--- src/rtl/demux_10_seq_ctrl.sv ---
// Sequencer for the 1-to-NUM_OUT score demux: routes one frame of NUM_OUT
// words to consecutive destinations, then waits for a downstream ack.
module demux_10_seq_ctrl #(
  parameter int unsigned DATA_W  = 7,
  parameter int unsigned NUM_OUT = 10,
  parameter int unsigned SEL_W   = 4,
  parameter int unsigned FCNT_W  = 8
) (
  input  logic               clk,
  input  logic               reset,
  input  logic               in_valid,
  output logic               in_ready,
  input  logic [DATA_W-1:0]  din,
  input  logic               out_ack,
  output logic [SEL_W-1:0]   sel,
  output logic [DATA_W-1:0]  dout_data,
  output logic [NUM_OUT-1:0] dout_wr_en,
  output logic               frame_done,
  output logic               busy,
  output logic [FCNT_W-1:0]  frame_cnt
);

  localparam logic [SEL_W-1:0] LAST_IDX = SEL_W'(NUM_OUT - 1);

  typedef enum logic [1:0] {
    S_IDLE  = 2'd0,
    S_ROUTE = 2'd1,
    S_HOLD  = 2'd2
  } state_t;

  state_t             r_state;
  state_t             w_state_nxt;
  logic [SEL_W-1:0]   r_idx;
  logic [SEL_W-1:0]   w_idx_nxt;
  logic               w_accept;
  logic               w_last;

  logic [SEL_W-1:0]   r_sel;
  logic [DATA_W-1:0]  r_dout_data;
  logic [NUM_OUT-1:0] r_dout_wr_en;
  logic               r_frame_done;
  logic [FCNT_W-1:0]  r_frame_cnt;

  // Handshake status is a pure function of the current state
  assign in_ready = (r_state != S_HOLD);
  assign busy     = (r_state != S_IDLE);
  assign w_accept = in_valid && (r_state != S_HOLD);
  assign w_last   = w_accept && (r_state == S_ROUTE) && (r_idx == LAST_IDX);

  // State and word-index register
  always_ff @(posedge clk) begin
    if (reset) begin
      r_state <= S_IDLE;
      r_idx   <= '0;
    end else begin
      r_state <= w_state_nxt;
      r_idx   <= w_idx_nxt;
    end
  end

  // Next-state and index update
  always_comb begin
    w_state_nxt = r_state;
    w_idx_nxt   = r_idx;
    unique case (r_state)
      S_IDLE: begin
        w_idx_nxt = '0;
        if (w_accept) begin
          w_idx_nxt   = SEL_W'(1);
          w_state_nxt = S_ROUTE;
        end
      end
      S_ROUTE: begin
        if (w_accept) begin
          if (r_idx == LAST_IDX) begin
            w_idx_nxt   = '0;
            w_state_nxt = S_HOLD;
          end else begin
            w_idx_nxt = r_idx + SEL_W'(1);
          end
        end
      end
      S_HOLD: begin
        w_idx_nxt = '0;
        if (out_ack) begin
          w_state_nxt = S_IDLE;
        end
      end
      default: begin
        w_state_nxt = S_IDLE;
        w_idx_nxt   = '0;
      end
    endcase
  end

  // Registered demux outputs: one strobe per accepted word, one cycle later
  always_ff @(posedge clk) begin
    if (reset) begin
      r_sel        <= '0;
      r_dout_data  <= '0;
      r_dout_wr_en <= '0;
      r_frame_done <= 1'b0;
      r_frame_cnt  <= '0;
    end else begin
      r_dout_wr_en <= '0;
      r_frame_done <= w_last;
      if (w_accept) begin
        r_sel        <= r_idx;
        r_dout_data  <= din;
        r_dout_wr_en <= NUM_OUT'(1) << r_idx;
      end
      if (w_last) begin
        r_frame_cnt <= r_frame_cnt + FCNT_W'(1);
      end
    end
  end

  assign sel        = r_sel;
  assign dout_data  = r_dout_data;
  assign dout_wr_en = r_dout_wr_en;
  assign frame_done = r_frame_done;
  assign frame_cnt  = r_frame_cnt;

endmodule
--- config.mk ---
export PLATFORM = ihp-sg13g2
export DESIGN_NAME = demux_10_seq_ctrl
export DESIGN_NICKNAME = d
export VERILOG_FILES = /design/src/rtl/demux_10_seq_ctrl.sv
export SDC_FILE = /design/constraint.sdc
export NUM_CORES = 1
export LEC_CHECK = 0
export ABC_AREA = 1
export BUFFER_PORTS_ARGS = -buffer_cell sg13g2_buf_2
export CAP_MARGIN = 20
export CORE_ASPECT_RATIO = 1.5
export CORE_UTILIZATION = 30
export CTS_CLUSTER_DIAMETER = 60
export DETAILED_ROUTE_END_ITERATION = 8
export GPL_ROUTABILITY_DRIVEN = 0
export HOLD_SLACK_MARGIN = 0.03
export PLACE_DENSITY = 0.56
export SLEW_MARGIN = 20
export SYNTH_ARGS = -nofsm -noshare
export SYNTH_HDL_FRONTEND = slang
export SYNTH_SLANG_ARGS = --single-unit
--- constraint.sdc ---
create_clock -name clk -period 1.1 [get_ports clk]
set_clock_uncertainty 0.1 [all_clocks]
set_input_delay 0.165 -clock clk [delete_from_list [all_inputs] [get_ports clk]]
set_output_delay 0.165 -clock clk [all_outputs]
set_load 0.03 [all_outputs]
==> metrics.txt, run 1 <==
die area=17,800 um2; root buffer cell=buf_4; CTS Buf Count=9; Hold Path Class=in -> reg; peak supply drop=12.4 mV; most common cell after layout, fill and taps aside=buf_2; WL final=5340 um; period utilization=93.3%; final-report hold violation count=0; Cell Pwr Density=658 nW/um2; Max Fclk=974 MHz; Core Footprint=9280 um2; I/O pin cnt=43; fin nets=293; clock transition at the registers of the reported paths=40 ps; post-route setup slack=73.5 ps; Worst Path Buf+Inv=3; worst path cell trace=inv_1, buf_1, nand2_1, buf_2; max-fanout violation count=0; sequential fraction of the synthesis area=61.4%; CP max-delay cell=dfrbpq_2; clock insertion delay at the later pin of the skew report=220 ps; placed cell area=3610 um2; overall power=2.59 mW; Netlist cell types=25; Tmin final=1030 ps; CTS H-tree lvls=3; Final Max Tran Viols=0; clk buf depth=2; initial antenna violation count=0; Finished Layout Cells=284; post-DP HPWL=4200 um; Final setup viols=0; Mapped Cells=169; worst-path maximum fanout=4; Well Taps=0; Worst setup EP type=output pin; GR Util All Layers=4.40%; vias per inst=4.60; row cnt=31; TritonCTS clock tree=built; Final TNS setup=0 ps; share of cells above drive strength 1=25.7%; RSZ-0062 raised after global routing=no; slowest stage delay, CP=200 ps; Area growth syn-to-layout=37.1%; Synth Register Bits=36; largest net degree at the start of global routing=9; slew margin rel.=93.7%; die width=115 um; Final Instance Area=3940 um2; worst slew pin tran=158 ps; ANT nets after route=0; DR WL/cell=18.8 um; Fill cells=631; Post-Place Worst Slack=4.07 ps; Crit path arrival time=760 ps; Critical Path RT=830 ps; placed cell count=260; Initial Utilization=31.0%; Antenna diodes=0; Top delay family on crit path=buffers and inverters; most frequent cells in the layout=42 x buf_2, 36 x tiehi, 33 x dfrbpq_1, 26 x inv_1, 25 x nor2_1; I/O Buffers=42; max_cap viols=0; die height=155 um; grt ovf=0; Netlist Area Pre-Place=2870 um2; starting DRC count in detailed routing=54; Synth Area per Inst=17.0 um2; global-route wire length before repair=8210 um; crit path launch type=flip-flop; DRT Pass-1 Iters=4; YS warnings=1; critical path class=reg -> out; run status=finished, final reports clean; Vias=1,307; CTS Sinks=36; vias in the first global route=1,300; # DRC=0; LEAKAGE=342 nW
[metal layers]
layer	routed length [um]	part of all wire [%]	track usage, %	up-vias
Metal5	0	0	0	-
Metal4	166	3.1	0.388	0
Metal3	1970	37	5.52	24
Metal2	3200	60	12.4	525
Metal1	-	-	-	758
[stage by stage]
step	hold WS [ps]	utilization, %
2_1_floorplan	124	-
3_3_place_gp	196	38.8
3_5_place_dp	191	38.8
4_1_cts	35.3	42.1
5_1_grt	43.8	42.4
6_report	45.9	42.4
[final cells by class]
cell class	count	area, um2	share of cell area, %
Clock buffer	9	131	3.32
Clock inverter	4	21.8	0.553
Inverter	25	152	3.87
Multi-Input combinational cell	103	925	23.5
Sequential cell	36	1770	44.9
Tie cell	36	261	6.63
Timing Repair Buffer	71	679	17.2
[synth_stat cells]
cell / instances / share of area [%]
a21oi_1: 15 / 4.7
a21oi_2: 2 / 1.0
a22oi_1: 2 / 0.75
buf_1: 3 / 0.76
buf_4: 1 / 0.51
dfrbpq_1: 36 / 61
inv_1: 22 / 4.2
inv_4: 3 / 1.1
nand2_1: 18 / 4.5
nand2_2: 4 / 1.5
nand2b_2: 1 / 0.51
nand3_1: 4 / 1.3
nand3b_1: 1 / 0.44
nand4_1: 1 / 0.38
nor2_1: 25 / 6.3
nor2_2: 3 / 1.1
nor2b_1: 2 / 0.63
nor2b_2: 2 / 0.88
nor3_1: 8 / 2.5
nor4_1: 1 / 0.38
o21ai_1: 11 / 3.5
or2_1: 1 / 0.32
tiehi: 1 / 0.25
xnor2_1: 1 / 0.51
xor2_1: 1 / 0.51
[sequential cells by signal (all words and copies together), names as in the netlist]
register    flops
dout_data       7
dout_wr_en     10
frame_cnt       8
frame_done      1
r_idx           4
r_state         2
sel             4
[report_power, final]
part / total (mW) / internal, mW / switching, mW
logic: 0.170 / 0.0638 / 0.106
registers: 1.82 / 1.81 / 0.0128
clock network: 0.603 / 0.310 / 0.293
total: 2.59 / 2.18 / 0.411
[worst min-delay path, delay by kind of cell]
kind	cells	cell delay [ps]
and+or+nand+nor	1	60
buffers and inverters	1	50
AOI/OAI and AO/OA	1	50
[worst paths after layout]
check | from | to | slack (ps) | cells past startpoint
setup / recovery | r_state[0] | busy | 70 | 4
hold / removal | out_ack | r_state[1] | 50 | 3
setup reg to reg | r_state[0] | dout_data[3] | 80 | 6
hold reg to reg | sel[3] | sel[3] | 200 | 2
[cell families (layout without fill, tap and decap cells)]
group / Yosys count / after routing / share of synthesized area [%]
xor gates and xnor gates: 2 / 2 / 1.01
buffers and inverters: 29 / 109 / 6.57
and+or+nand+nor: 71 / 71 / 20.8
other: 1 / 36 / 0.253
AOI/OAI and AO/OA: 30 / 30 / 9.97
DFF: 36 / 36 / 61.4
[timing repair]
item / CTS / global route
hold buffers: 7 / 0
gates resized for setup: 0 / 6
setup buffers: 3 / 1
pin swaps: 1 / 0
endpoints found under the hold margin: 7 / 0
endpoints found under the setup margin: 1 / 9
Power figures use the tool's default switching activity.
==> run 2, diff against run 1 <==
RECOVER_POWER = 50   (was default)
==> metrics.txt, run 2 (synthesis gave the netlist of run 1 again) <==
# DRC=0; worst-path maximum fanout=4; Antenna diodes=0; die area=17,800 um2; final-report hold violation count=0; placed cell area=3610 um2; CP max-delay cell=dfrbpq_2; clk buf depth=2; worst path cell trace=inv_1, buf_1, nand2_1, buf_2; overall power=2.59 mW; run status=finished, final reports clean; Fill cells=641; clock insertion delay at the later pin of the skew report=220 ps; CTS Buf Count=9; vias in the first global route=1,300; share of cells above drive strength 1=15.5%; clock share of power=23.3%; period utilization=94.0%; most common cell after layout, fill and taps aside=buf_1; initial antenna violation count=0; Critical Path RT=830 ps; global-route wire length before repair=8210 um; starting DRC count in detailed routing=73; sw frac=15.9%; Vias=1,279; crit path launch type=flip-flop; most frequent cells in the layout=49 x buf_1, 36 x tiehi, 33 x dfrbpq_1, 26 x inv_1, 25 x nor2_1; critical path class=reg -> out; Max Fclk=967 MHz; row cnt=31; I/O Buffers=42; GR Util All Layers=4.40%; CTS Sinks=36; Cell Pwr Density=665 nW/um2; max-fanout violation count=0; Area growth syn-to-layout=35.2%; post-DP HPWL=4200 um; WL final=5300 um; Well Taps=0; DRT Pass-1 Iters=4; Internal Power=2.17 mW; I/O pin cnt=43; ANT nets after route=0; die height=155 um; root buffer cell=buf_4; Worst setup EP type=output pin; clock transition at the registers of the reported paths=40 ps; TritonCTS clock tree=built; Reg power frac=70.3%; LEAKAGE=341 nW; Crit path arrival time=770 ps; Final Instance Area=3890 um2; Layout Utilization=41.9%; Final setup viols=0; Tmin final=1030 ps; slowest stage delay, CP=200 ps; Hold Path Class=in -> reg; P_sw=0.411 mW; combinational share of power=6.4%; RSZ-0062 raised after global routing=no; Core Footprint=9280 um2; slew margin rel.=93.5%; die width=115 um; grt ovf=0; max_cap viols=0; DR WL/cell=18.7 um; Final Max Tran Viols=0; fin nets=293; worst slew pin tran=163 ps; max reg flops=10; Initial Utilization=31.0%; largest net degree at the start of global routing=9; Final TNS setup=0 ps; peak supply drop=12.5 mV; CTS H-tree lvls=3; vias per inst=4.50
## run 2: cell count changes in the layout (fill, tap and decap cells not counted)
cell,delta
buf_1,+29
buf_2,-29
## run 2: worst max-delay path: cells and delay by family, from the launching register on
family / cells / cell delay [ps]
DFF: 1 / 200
and+or+nand+nor: 1 / 60
buffers and inverters: 3 / 290
## run 2: path summary, 6_finish.rpt
check | from | endpoint | cells past startpoint | slack [ps]
worst max-delay path | r_state[0] | busy | 4 | 70
worst min register to register | sel[3] | sel[3] | 2 | 200
worst min-delay path | out_ack | r_state[1] | 3 | 50
worst max register to register | r_idx[0] | frame_cnt[5] | 10 | 80
## run 2: layout make-up
class	instances	area, um2	area share (%)
sequential	36	1770	45.5
multi-input combinational	103	925	23.8
timing repair buffer	71	626	16.1
tie	36	261	6.72
inverter	25	152	3.92
clock buffer	9	131	3.36
clock inverter	4	21.8	0.560
## run 2: repair_timing
item,CTS,global route
setup buffers,3,1
endpoints found under the setup margin,1,9
gates resized for setup,0,6
pin swaps,1,0
cloned,0,0
endpoints found under the hold margin,7,0
hold buffers,7,0
## run 2: power by group through the flow
stage          sequential (mW)  clock, mW  combinational (mW)
2_1_floorplan             1.86          0              0.0696
5_1_grt                   1.82      0.695               0.185
3_5_place_dp              1.84          0               0.154
4_1_cts                   1.82      0.639               0.170
3_3_place_gp              1.84          0               0.154
6_report                  1.82      0.603               0.165
## run 2: stage by stage
step / setup WS, ps / hold slack [ps] / cells
after detailed placement: 4.07 / 191 / 260
after CTS: 24.4 / 35.3 / 283
final: 65.6 / 46.0 / 284
after global placement: 13.8 / 196 / 260
after floorplan: 89.9 / 124 / 204
after global routing: 2.69 / 43.8 / 284
## run 2: per-layer routing
metal	vias up	track usage, %	wire [um]
Metal5	-	0	0
Metal3	13	5.52	1940
Metal4	0	0.388	142
Metal2	510	12.4	3220
Metal1	756	-	-
